`config.mk`:
```
export PLATFORM = ihp-sg13g2
export DESIGN_NAME = simon_playback_seq
export DESIGN_NICKNAME = d
export VERILOG_FILES = /design/src/rtl/simon_playback_seq.sv
export SDC_FILE = /design/constraint.sdc
export NUM_CORES = 1
export LEC_CHECK = 0
export ABC_AREA = 1
export BUFFER_PORTS_ARGS = -buffer_cell sg13g2_buf_2
export CELL_PAD_IN_SITES_DETAIL_PLACEMENT = 1
export CELL_PAD_IN_SITES_GLOBAL_PLACEMENT = 1
export CORE_MARGIN = 18
export CORE_UTILIZATION = 40
export DETAILED_ROUTE_END_ITERATION = 10
export GPL_TIMING_DRIVEN = 0
export PLACE_DENSITY = 0.79
export SLEW_MARGIN = 30
export SYNTH_ARGS = -nofsm -noshare
export SYNTH_HDL_FRONTEND = slang
export SYNTH_SLANG_ARGS = --single-unit
export TNS_END_PERCENT = 50
```
`constraint.sdc`:
```
create_clock -name clk_i -period 1.3 [get_ports clk_i]
set_input_delay 0.065 -clock clk_i [delete_from_list [all_inputs] [get_ports clk_i]]
set_output_delay 0.065 -clock clk_i [all_outputs]
set_load 0.05 [all_outputs]
```
`src/rtl/simon_playback_seq.sv`:
```
// Plays a stored Simon pattern from the pattern memory onto the LEDs, with timed hold and gap intervals.
// Optional build macro SIMON_PLAYBACK_ONEHOT_CHECK_EN: non-one-hot entries are shown as all-ones and set bad_entry_o.
module simon_playback_seq #(
    parameter int ADDR_W      = 6,
    parameter int DATA_W      = 4,
    parameter int HOLD_CYCLES = 4,
    parameter int GAP_CYCLES  = 2,
    parameter int CNT_W       = 8
) (
    input  logic              clk_i,
    input  logic              rst_i,
    input  logic              start_i,
    input  logic [ADDR_W:0]   len_i,
    input  logic              abort_i,
    output logic [ADDR_W-1:0] r_addr_o,
    input  logic [DATA_W-1:0] r_data_i,
    output logic [DATA_W-1:0] pattern_leds_o,
    output logic              busy_o,
    output logic              done_o,
    output logic              bad_entry_o
);

    // state | meaning
    // IDLE  | waiting for start, LEDs dark
    // FETCH | r_addr holds idx, memory data captured at the next edge
    // SHOW  | entry on LEDs for HOLD_CYCLES
    // GAP   | LEDs dark for GAP_CYCLES before the next entry
    // DONE  | one-cycle done pulse
    typedef enum logic [2:0] {
        IDLE,
        FETCH,
        SHOW,
        GAP,
        DONE
    } state_t;

    localparam logic [ADDR_W:0]  IDX_ONE  = 1;
    localparam logic [CNT_W-1:0] TMR_ONE  = 1;
    localparam logic [CNT_W-1:0] HOLD_TOP = CNT_W'(HOLD_CYCLES - 1);
    localparam logic [CNT_W-1:0] GAP_TOP  = CNT_W'(GAP_CYCLES - 1);

    state_t              state_q, state_d;
    logic [ADDR_W:0]     idx_q, idx_d;
    logic [ADDR_W:0]     len_q, len_d;
    logic [CNT_W-1:0]    timer_q, timer_d;
    logic [DATA_W-1:0]   leds_q, leds_d;
    logic [ADDR_W-1:0]   addr_q, addr_d;
    logic                bad_q, bad_d;
    logic [DATA_W-1:0]   load_val;
    logic                load_bad;

`ifdef SIMON_PLAYBACK_ONEHOT_CHECK_EN
    always_comb begin
        load_val = r_data_i;
        load_bad = 1'b0;
        if (!$onehot(r_data_i)) begin
            load_val = '1;
            load_bad = 1'b1;
        end
    end
`else
    always_comb begin
        load_val = r_data_i;
        load_bad = 1'b0;
    end
`endif

    always_ff @(posedge clk_i) begin
        if (rst_i) begin
            state_q <= IDLE;
            idx_q   <= '0;
            len_q   <= '0;
            timer_q <= '0;
            leds_q  <= '0;
            addr_q  <= '0;
            bad_q   <= 1'b0;
        end else begin
            state_q <= state_d;
            idx_q   <= idx_d;
            len_q   <= len_d;
            timer_q <= timer_d;
            leds_q  <= leds_d;
            addr_q  <= addr_d;
            bad_q   <= bad_d;
        end
    end

    always_comb begin
        state_d = state_q;
        idx_d   = idx_q;
        len_d   = len_q;
        timer_d = timer_q;
        leds_d  = leds_q;
        addr_d  = addr_q;
        bad_d   = bad_q;

        if (abort_i && (state_q != IDLE)) begin
            state_d = IDLE;
            idx_d   = '0;
            timer_d = '0;
            leds_d  = '0;
            addr_d  = '0;
        end else begin
            case (state_q)
                IDLE: begin
                    leds_d = '0;
                    if (start_i) begin
                        bad_d = 1'b0;
                        if (len_i != '0) begin
                            len_d   = len_i;
                            idx_d   = '0;
                            addr_d  = '0;
                            state_d = FETCH;
                        end else begin
                            state_d = DONE;
                        end
                    end
                end
                FETCH: begin
                    leds_d  = load_val;
                    bad_d   = bad_q | load_bad;
                    timer_d = HOLD_TOP;
                    state_d = SHOW;
                end
                SHOW: begin
                    if (timer_q == '0) begin
                        leds_d = '0;
                        if (idx_q == len_q - IDX_ONE) begin
                            state_d = DONE;
                        end else begin
                            timer_d = GAP_TOP;
                            state_d = GAP;
                        end
                    end else begin
                        timer_d = timer_q - TMR_ONE;
                    end
                end
                GAP: begin
                    leds_d = '0;
                    if (timer_q == '0) begin
                        idx_d   = idx_q + IDX_ONE;
                        addr_d  = idx_d[ADDR_W-1:0];
                        state_d = FETCH;
                    end else begin
                        timer_d = timer_q - TMR_ONE;
                    end
                end
                DONE: begin
                    leds_d  = '0;
                    state_d = IDLE;
                end
                default: begin
                    leds_d  = '0;
                    state_d = IDLE;
                end
            endcase
        end
    end

    assign r_addr_o       = addr_q;
    assign pattern_leds_o = leds_q;
    assign busy_o         = (state_q != IDLE);
    assign done_o         = (state_q == DONE);
    assign bad_entry_o    = bad_q;

endmodule
```
; Yosys cells after proc, flatten, opt, wreduce, memory -nomap -nowiden
; Cells that the tools add are included.
[op_classes]
n_addsub = 3
eq_ne = 11
mux = 20
bitwise_logic = 1
n_reduce_logical = 12
[ops]
columns = cell, n
row1 = $mux W8, 3
row2 = $pmux W8 S3, 1
row3 = $mux W7, 3
row4 = $mux W6, 3
row5 = $mux W3, 5
row6 = $pmux W7 S2, 1
row7 = $pmux W3 S4, 1
row8 = $pmux W6 S2, 1
row9 = $ne A2 B2 Y1 const B, 5
row10 = $logic_not A8 Y1, 1
row11 = $pmux W4 S2, 1
row12 = $reduce_and A4 Y1, 2
row13 = $sub A8 B1 Y8 const B, 1
row14 = $add A7 B1 Y7 const B, 1
row15 = $eq A7 B7 Y1, 1
row16 = $reduce_bool A7 Y1, 1
row17 = $sub A7 B1 Y7 const B, 1
row18 = $eq A3 B2 Y1 const B, 2
row19 = $reduce_and A3 Y1, 2
row20 = $reduce_bool A3 Y1, 2
row21 = $mux W4, 1
row22 = $eq A3 B1 Y1 const B, 1
row23 = $eq A3 B3 Y1 const B, 1
row24 = $logic_not A3 Y1, 1
row25 = other kinds (5), 5
[word_totals]
register_bits = 35
inputBits = 15
output_inout_bits = 13
elab_cells = 53

; Logic depth before layout (Yosys ltp)
; Gate-level depths: netlist of run 1.
[depth]
ltp_word = 5
mapped_depth = 15
depth_no_buf = 15

; Worst setup path before layout of run 1
; Ideal clock, no wire load.
[synth_timing]
path_type = reg2reg
from = register state_q[1]
to = register len_q[3]
t_arrival_ns = 1.272
required_time_ns = 1.177
path_slack_ns = -0.095
path_stages_with_launch = 10
period_less_slack_ns = 1.395
path_cell_list = dfrbpq_1 -> nor3_1 -> inv_1 -> o21ai_1 -> and3_1 -> buf_8 -> nand2_2 -> buf_8 -> o21ai_1 -> a21oi_1
[synth_between]
elab_chain_cells = 4
[synth_rtl]
columns = element, line
row1 = "start, declared", 42  ; state_t state_q, state_d;
row2 = "start signal, assigned", 78  ; state_q <= state_d;
row3 = $reduce_bool A3 Y1, --
row4 = via busy_o, 18  ; output logic busy_o,
row5 = $logic_and A1 B1 Y1, 97  ; if (abort_i && (state_q != IDLE)) begin
row6 = $not A1 Y1 (no line), --
row7 = $reduce_and A4 Y1 (no line), --
row8 = "end signal, assigned", 80  ; len_q <= len_d;
row9 = "end, declared", 44  ; logic [ADDR_W:0] len_q, len_d;
; The timed path passes the listed nets, and every way through them passes these cells.
; A chain may end at the register's enable or synchronous reset.

==> out/metrics.yaml, run 1 <==
status: "finished, violations left"
failed_checks: "setup timing"
first_iter_violations: 56
hold_viol: 0
port_buffers: 26
finalMaxSlewViolations: 0
crit_path_max_fanout: 4
synth_cell_types: 24
cp_common_cell: "nand2_2"
avgSynthCellArea_um2: 13.1
tritoncts: "done"
synth_comb_area_leader: "simple AND/OR/NAND/NOR gates"
regArea_um2: 1430
swShare: 0.356
initial_utilization: 0.416
fmax_ghz: 0.716
dp_hpwl_um: 4770
crit_type: "reg2reg"
synth_flop_cell: "dfrbpq_1"
synth_mux_area_frac: 0
syn-cell-area_um2: 3230
mostFrequentLayoutCell: "nand2_1"
grtUsageTotal: 0.0616
switchingPower_mw: 1.54
slew_headroom: 0.886
grt_pass1_wl_um: 10700
h-tree-depth: 3
final_layout_size_suffix_gt1_frac: 0.223
leakage_nw: 201
rows: 23
p_int_mw: 2.79
drt-total-wl_um: 6610
cp-start-kind: "flop"
nNetsFinal: 356
clk_path_buf_depth: 2
tap_cells: 0
yosys_register_bits: 29
fin_skew_ns: 0.00489
area_growth_pct: 30.0
worstPathRequired_ns: 1.41
gp_routability_congestion: 0.518
post-route-period-util: 1.07
crit_arrival_ns: 1.51
yosys.area_share.simple: 0.321
p_clk_frac: 0.122
fill_cells: 590
wl_per_cell_um: 19.1
overflow: 0
irDropWorstVdd_v: 0.0207
n_antenna_cell: 0
finalSetupViolCount: 22
final_util: 0.540
maxCapViolCount: 0
dieArea_um2: 15800
powerDensity_nw_per_um2: 1030
critPathMaxStageDelay_ns: 0.20
path_delay_family: "simple AND/OR/NAND/NOR gates"
rsz0062_at_grt: "true"
post-route-drc-count: 0
antenna_found_initial: 0
cts.sinks: 29
grt_pass1_vias: 1828
drtAntennaViolNets: 0
final_cell_mix: "44 x nand2_1, 33 x buf_1, 32 x inv_1, 29 x tiehi, 28 x buf_2"
cpMaxStageDelayCell: "dfrbpq_2"
die_w_um: 126
cp-end-kind: "flop"
fp.coreArea_um2: 7760
synth-compound-area-share: 0.115
num_vias: 1733
p_seq_frac: 0.390
power_frac_comb: 0.487
grt_max_degree: 9
syn_inst: 246
finalNonFillerCells: 346
io_pins: 28
drv_fanout: 0
min_path_type: "in2reg"
path_cells: "nor3_2, nand2_2, nor2_2, nand2_2, nor2_2, nand2_2, nand2_2, and3_2, nand2_2, buf_8, buf_8, o21ai_1, a21oi_1"
cts_buffers: 9
dp.cells: 305
crit_buf_inv: 2
vias_per_cell: 5.01
synth_xor_xnor_area_share: 0.0315
insertion_delay_ns: 0.23
yosysSeqAreaShare: 0.440
synth_warnings: 1
root_buffer: "buf_4"
worst_slew_pin_slew_ns: 0.286
worst_slack_ns: -0.0964
multi_input_area_um2: 1550
clk_pin_slew_ns: 0.04
min_period_ns: 1.40
firstDrtPassIters: 3
die_height_um: 126
==> Yosys cell counts, types with 2 or more instances <==
master / number / area (µm²)
nor2b_1: 9 / 81.6
nand3_1: 13 / 118
nor2_1: 23 / 167
dfrbpq_1: 29 / 1420
nor3_1: 11 / 99.8
xnor2_1: 6 / 87.1
o21ai_1: 16 / 145
nand2_1: 47 / 341
inv_1: 34 / 185
buf_1: 7 / 50.8
buf_8: 2 / 47.2
a21oi_1: 25 / 227
nand2_2: 9 / 98.0
nor2_2: 3 / 32.7
and2_1: 3 / 27.2
==> per-layer routing <==
layer,track usage,up-vias,wire [µm]
Metal3,0.0954,10,2930
Metal5,0,-,0
Metal4,0,0,47
Metal2,0.159,757,3630
Metal1,-,966,-
==> path summary, 6_finish.rpt <==
check	start	endpoint	slack, ns	cells after the start
min	r_data_i[3]	pattern_leds_o[3]	0.02	3
min reg2reg	pattern_leds_o[2]	pattern_leds_o[2]	0.30	2
max	timer_q[1]	len_q[4]	-0.1	13
max reg2reg	timer_q[1]	len_q[4]	-0.1	13
==> flip-flops by register name, summed over array words and instances, names as in the netlist <==
name / count
state_q: 3
idx_q: 7
pattern_leds_o: 4
len_q: 7
timer_q: 8
==> final cells by class <==
| cell class | instances | area share |
|---|---|---|
| clock inverter | 3 | 0.00389 |
| timing repair buffer | 57 | 0.132 |
| buffer | 8 | 0.0177 |
| clock buffer | 13 | 0.0381 |
| inverter | 34 | 0.0463 |
| multi-input combinational | 172 | 0.370 |
| tie | 30 | 0.0519 |
| sequential | 29 | 0.341 |
==> through the flow <==
| step | setup slack, ns | power, mW | cell area (µm²) | hold slack (ns) | setup TNS, ns |
|---|---|---|---|---|---|
| final | -0.0964 | 4.34 | 4190 | 0.0190 | -1.31 |
| after global routing | -0.252 | 4.66 | 4190 | 0.00131 | -4.65 |
| after CTS | -0.155 | 4.24 | 4120 | 0.0134 | -1.82 |
| after detailed placement | -0.375 | 3.38 | 3710 | 0.250 | -4.95 |
| after global placement | -0.218 | 3.30 | 3680 | 0.253 | -4.69 |
| after floorplan | -0.0250 | 3.00 | 3440 | 0.179 | -0.0735 |
==> kinds of logic (layout without fill, tap and decap cells) <==
group           Yosys count  in the layout
simple gates            124            124
flops                    29             29
compound gates           41             41
other cells               2             30
buf+inv                  43            115
xor+xnor                  7              7
==> power by group through the flow <==
stage	combinational, mW	sequential, mW	clock, mW
6_report	2.11	1.69	0.531
5_1_grt	2.35	1.71	0.596
4_1_cts	2.00	1.69	0.545
3_5_place_dp	1.67	1.71	0
3_3_place_gp	1.60	1.70	0
2_1_floorplan	1.29	1.71	0
==> worst min-delay path, cell delays in order <==
cell	delay, ns
buf_2	0.06
nand2_1	0.03
a21oi_1	0.05
==> timing repair <==
item | 4_1_cts | 5_1_grt
endpoints found under the hold margin | 0 | 1
gates resized for setup | 20 | 10
setup buffers | 21 | 6
setup endpoints to repair | 28 | 28
pin swaps | 12 | 14
hold buffers | 0 | 1
(Power assumes the default switching activity.)
==> run 2: changes to the inputs <==
- CTS_BUF_LIST: unset -> sg13g2_buf_8 sg13g2_buf_16
==> out/metrics.yaml, run 2 (synthesis gave the netlist of run 1 again) <==
failed_checks: "setup timing"
dp_hpwl_um: 4770
overflow: 0
hold_viol: 0
io_pins: 28
fill_cells: 577
rrSetupSlack_ns: -0.14
powerDensity_nw_per_um2: 1100
final_util: 0.558
hold_slack_ns: 0.0784
tap_cells: 0
regToRegEndpoint: "idx_q[1]"
leakage_nw: 197
die_w_um: 126
r2r_start: "timer_q[1]"
cp-start-kind: "flop"
worst_slew_pin_slew_ns: 0.291
crit_type: "reg2reg"
fin_skew_ns: 0.00311
path_cells: "nor3_2, nand2_2, nor2_2, nand2_2, nor2_2, nand2_2, nand2_2, and3_2, buf_2, buf_8, inv_4, nor2_2, nor2_2, nor3_2"
antenna_found_initial: 0
status: "finished, violations left"
tritoncts: "done"
grtUsageTotal: 0.0633
area_growth_pct: 34.2
cts.sinks: 29
n_antenna_cell: 0
place_worst_setup_slack_ns: -0.375
ctsHoldBuffers: 0
hold_path_depth: 3
finalSetupViolCount: 24
fp.coreArea_um2: 7760
min_period_ns: 1.44
crit_buf_inv: 3
grt_pass1_vias: 1842
dp.cells: 305
biggestRegsByFlops: "timer_q (8), idx_q (7), len_q (7)"
h-tree-depth: 3
mostFrequentLayoutCell: "nand2_1"
fmax_ghz: 0.695
finalMaxSlewViolations: 0
irDropWorstVdd_v: 0.0208
insertion_delay_ns: 0.17
final_layout_size_suffix_gt1_frac: 0.241
path_delay_family: "simple AND/OR/NAND/NOR gates"
nNetsFinal: 359
min_from: "r_data_i[2]"
first_iter_violations: 84
rsz0062_at_grt: "true"
crit_arrival_ns: 1.48
drtAntennaViolNets: 0
die_height_um: 126
finalNonFillerCells: 349
dieArea_um2: 15800
worst_slack_ns: -0.140
firstDrtPassIters: 4
critPathMaxStageDelay_ns: 0.20
root_buffer: "buf_8"
cp-end-kind: "flop"
reg2reg_depth: 14
holdPathEnd: "pattern_leds_o[2]"
drv_fanout: 0
slew_headroom: 0.884
grt_max_degree: 9
post-route-period-util: 1.11
rows: 23
cpMaxStageDelayCell: "dfrbpq_2"
initial_utilization: 0.416
cts_buffers: 9
clk_pin_slew_ns: 0.03
min_path_type: "in2reg"
largest_reg_flops: 8
gp_routability_congestion: 0.518
post-route-drc-count: 0
worstPathRequired_ns: 1.34
clk_path_buf_depth: 2
tns_ns: -1.97
vias_per_cell: 5.11
final_cell_mix: "45 x nand2_1, 36 x inv_1, 31 x buf_1, 29 x buf_2, 29 x tiehi"
grt_pass1_wl_um: 11100
port_buffers: 26
top_register: "timer_q"
drt-total-wl_um: 7040
num_vias: 1783
wl_per_cell_um: 20.2
crit_path_max_fanout: 4
maxCapViolCount: 0
[run 2: cell count changes in the layout (fill, tap and decap cells not counted), sizes merged]
cell,before,now
inv,37,41
dlygate4sd3,1,0
[run 2: worst register-to-register path, stage delays in order, from the launching register on]
cell and delay [ns]:
dfrbpq_2 0.20, nor3_2 0.12, nand2_2 0.09, nor2_2 0.07, nand2_2 0.07, nor2_2 0.07
nand2_2 0.08, nand2_2 0.04, and3_2 0.15, buf_2 0.09, buf_8 0.07, inv_4 0.03
nor2_2 0.08, nor2_2 0.05, nor3_2 0.10
[run 2: power breakdown]
group	total [mW]	switching [mW]	internal [mW]
Sequential	1.70	0.111	1.59
Clock	0.800	0.278	0.523
Combinational	2.25	1.26	0.986
Total	4.75	1.65	3.10
[run 2: worst max path at each step]
stage	startpoint	end	depth (start not counted)
6_report	timer_q[1]	idx_q[1]	14
5_1_grt	timer_q[1]	idx_q[5]	15
4_1_cts	timer_q[0]	len_q[3]	14
3_5_place_dp	timer_q[0]	len_q[3]	14
3_3_place_gp	state_q[1]	state_q[2]	5
2_1_floorplan	timer_q[0]	len_q[3]	13
[run 2: area by class of cell]
| class | instances | area [µm²] | share of cell area |
|---|---|---|---|
| Buffer | 8 | 74.4 | 0.0172 |
| Clock buffer | 9 | 212 | 0.0490 |
| Clock inverter | 7 | 38.1 | 0.00880 |
| Inverter | 34 | 198 | 0.0457 |
| Multi-Input combinational cell | 172 | 1580 | 0.364 |
| Sequential cell | 29 | 1430 | 0.330 |
| Tie cell | 30 | 218 | 0.0503 |
| Timing Repair Buffer | 60 | 584 | 0.135 |
[run 2: repair_timing]
action,4_1_cts,5_1_grt
setup buffers,20,11
endpoints found under the setup margin,28,28
endpoints found under the hold margin,0,0
pin swaps,12,17
resized for setup,20,18
[run 2: per-stage QoR]
step / area [µm²] / power, mW
floorplan: 3440 / 3.00
global placement: 3680 / 3.30
detailed placement: 3710 / 3.38
CTS: 4180 / 4.51
global route: 4330 / 5.07
finish: 4330 / 4.75
[run 2: routing by layer]
metal / vias up / part of all wire / wire length (µm) / track usage
Metal3: 9 / 0.42 / 2980 / 0.0990
Metal2: 803 / 0.57 / 4000 / 0.162
Metal4: 0 / 0.0094 / 66 / 0
Metal5: - / 0 / 0 / 0
Metal1: 971 / - / - / -
==> run 3: changes to the inputs <==
- GPL_TIMING_DRIVEN: 0 -> unset
==> out/metrics.yaml, run 3 (synthesis gave the netlist of run 1 again) <==
status: "finished, violations left"
failed_checks: "setup timing"
crit_arrival_ns: 1.46
num_vias: 1809
vias_per_cell: 4.97
cts.sinks: 29
post-route-drc-count: 0
power.total_mw: 4.78
h-tree-depth: 3
rsz0062_at_grt: "true"
crit_cells: 14
fmax_ghz: 0.706
top_register: "timer_q"
r2r_start: "len_q[0]"
min_path_type: "in2reg"
irDropWorstVdd_v: 0.0127
area_growth_pct: 36.1
fin_skew_ns: 0.00211
place_worst_setup_slack_ns: -0.199
grt_pass1_vias: 1906
finalMaxSlewViolations: 0
drtAntennaViolNets: 0
nNetsFinal: 378
final_layout_size_suffix_gt1_frac: 0.245
drv_fanout: 0
overflow: 0
finalSetupViolCount: 24
biggestRegsByFlops: "timer_q (8), idx_q (7), len_q (7)"
hold_slack_ns: 0.0774
wl_per_cell_um: 19.1
tritoncts: "done"
crit_type: "reg2reg"
fp.coreArea_um2: 7760
cp-end-kind: "flop"
gp_routability_congestion: 0.511
clk_path_buf_depth: 2
port_buffers: 26
dp_hpwl_um: 5380
cts_buffers: 9
grtUsageTotal: 0.0652
endpoint: "timer_q[4]"
reg2reg_depth: 14
mostFrequentLayoutCell: "buf_1"
cp-start-kind: "flop"
min_period_ns: 1.42
fill_cells: 606
regToRegEndpoint: "timer_q[4]"
path_delay_family: "simple AND/OR/NAND/NOR gates"
powerDensity_nw_per_um2: 1090
grt_max_degree: 9
n_antenna_cell: 0
firstDrtPassIters: 4
leakage_nw: 187
first_iter_violations: 83
rows: 23
power_frac_comb: 0.483
grt_pass1_wl_um: 11200
p_seq_frac: 0.354
worst_slack_ns: -0.117
switchingPower_mw: 1.68
final_cell_mix: "49 x buf_1, 38 x nand2_1, 34 x buf_2, 31 x inv_1, 29 x tiehi"
path_cells: "nor2_2, nand3_1, buf_4, nand2_1, nand2_2, xnor2_1, nor2_2, nand3_1, nand2_1, nand2_2, buf_1, nand3_1, nand2_1, nor2_1"
die_w_um: 126
cpMaxStageDelayCell: "dfrbpq_2"
io_pins: 28
post-route-period-util: 1.09
worstPathRequired_ns: 1.35
hold_viol: 0
tap_cells: 0
worst_slew_pin_slew_ns: 0.263
crit_start: "len_q[0]"
critPathMaxStageDelay_ns: 0.19
crit_buf_inv: 2
slew_headroom: 0.895
die_height_um: 126
drt-total-wl_um: 6960
insertion_delay_ns: 0.17
dieArea_um2: 15800
antenna_found_initial: 0
p_int_mw: 3.10
initial_utilization: 0.416
largest_reg_flops: 8
clk_pin_slew_ns: 0.02
swShare: 0.351
maxCapViolCount: 0
root_buffer: "buf_8"
rrSetupSlack_ns: -0.12
crit_path_max_fanout: 5
p_clk_frac: 0.163
run 3: power groups by stage:
stage          logic (mW)  registers (mW)  clock network (mW)
3_5_place_dp         1.87            1.69                   0
2_1_floorplan        1.29            1.71                   0
5_1_grt              2.58            1.71               0.835
6_report             2.31            1.69               0.778
3_3_place_gp         1.78            1.68                   0
4_1_cts              2.06            1.69               0.792
run 3: worst min path at each step:
stage	slack, ns	endpoint	cells past startpoint	from
4_1_cts	0.07	pattern_leds_o[3]	3	r_data_i[3]
2_1_floorplan	0.18	pattern_leds_o[0]	2	r_data_i[0]
5_1_grt	0.07	pattern_leds_o[3]	3	r_data_i[3]
3_5_place_dp	0.25	pattern_leds_o[3]	3	r_data_i[3]
6_report	0.08	pattern_leds_o[0]	3	r_data_i[0]
3_3_place_gp	0.25	pattern_leds_o[3]	3	r_data_i[3]
run 3: timing repair:
action,CTS,global route
resized for setup,16,19
cloned,0,0
pin swaps,9,20
hold buffers,0,0
setup buffers,10,10
endpoints found under the hold margin,0,0
endpoints found under the setup margin,21,29
run 3: through the flow:
stage | cells | cell area, µm² | util | setup TNS (ns)
floorplan | 274 | 3440 | - | -0.0735
global placement | 332 | 3900 | 0.502 | -0.334
detailed placement | 332 | 3900 | 0.502 | -1.77
CTS | 354 | 4240 | 0.547 | -1.06
global route | 364 | 4390 | 0.565 | -5.03
finish | 364 | 4390 | 0.565 | -1.94
run 3: layer usage:
metal	wire length, µm	GRT usage	up-vias
Metal1	-	-	1001
Metal2	3860	0.174	782
Metal3	2950	0.0972	26
Metal4	147	0	0
Metal5	0	0	-
run 3: worst reg2reg max path, stage delays in order, from the launching register on:
cell and delay [ns]:
dfrbpq_2 0.19, nor2_2 0.09, nand3_1 0.10, buf_4 0.10, nand2_1 0.05, nand2_2 0.05
xnor2_1 0.10, nor2_2 0.08, nand3_1 0.11, nand2_1 0.07, nand2_2 0.08, buf_1 0.09
nand3_1 0.04, nand2_1 0.08, nor2_1 0.07
run 3: area by class of cell:
class	instances	area (µm²)	area share
clock inverter	3	16.3	0.00372
timing repair buffer	87	731	0.167
tie	30	218	0.0496
clock buffer	9	212	0.0484
inverter	34	200	0.0455
sequential	29	1430	0.325
multi-input combinational	172	1580	0.361
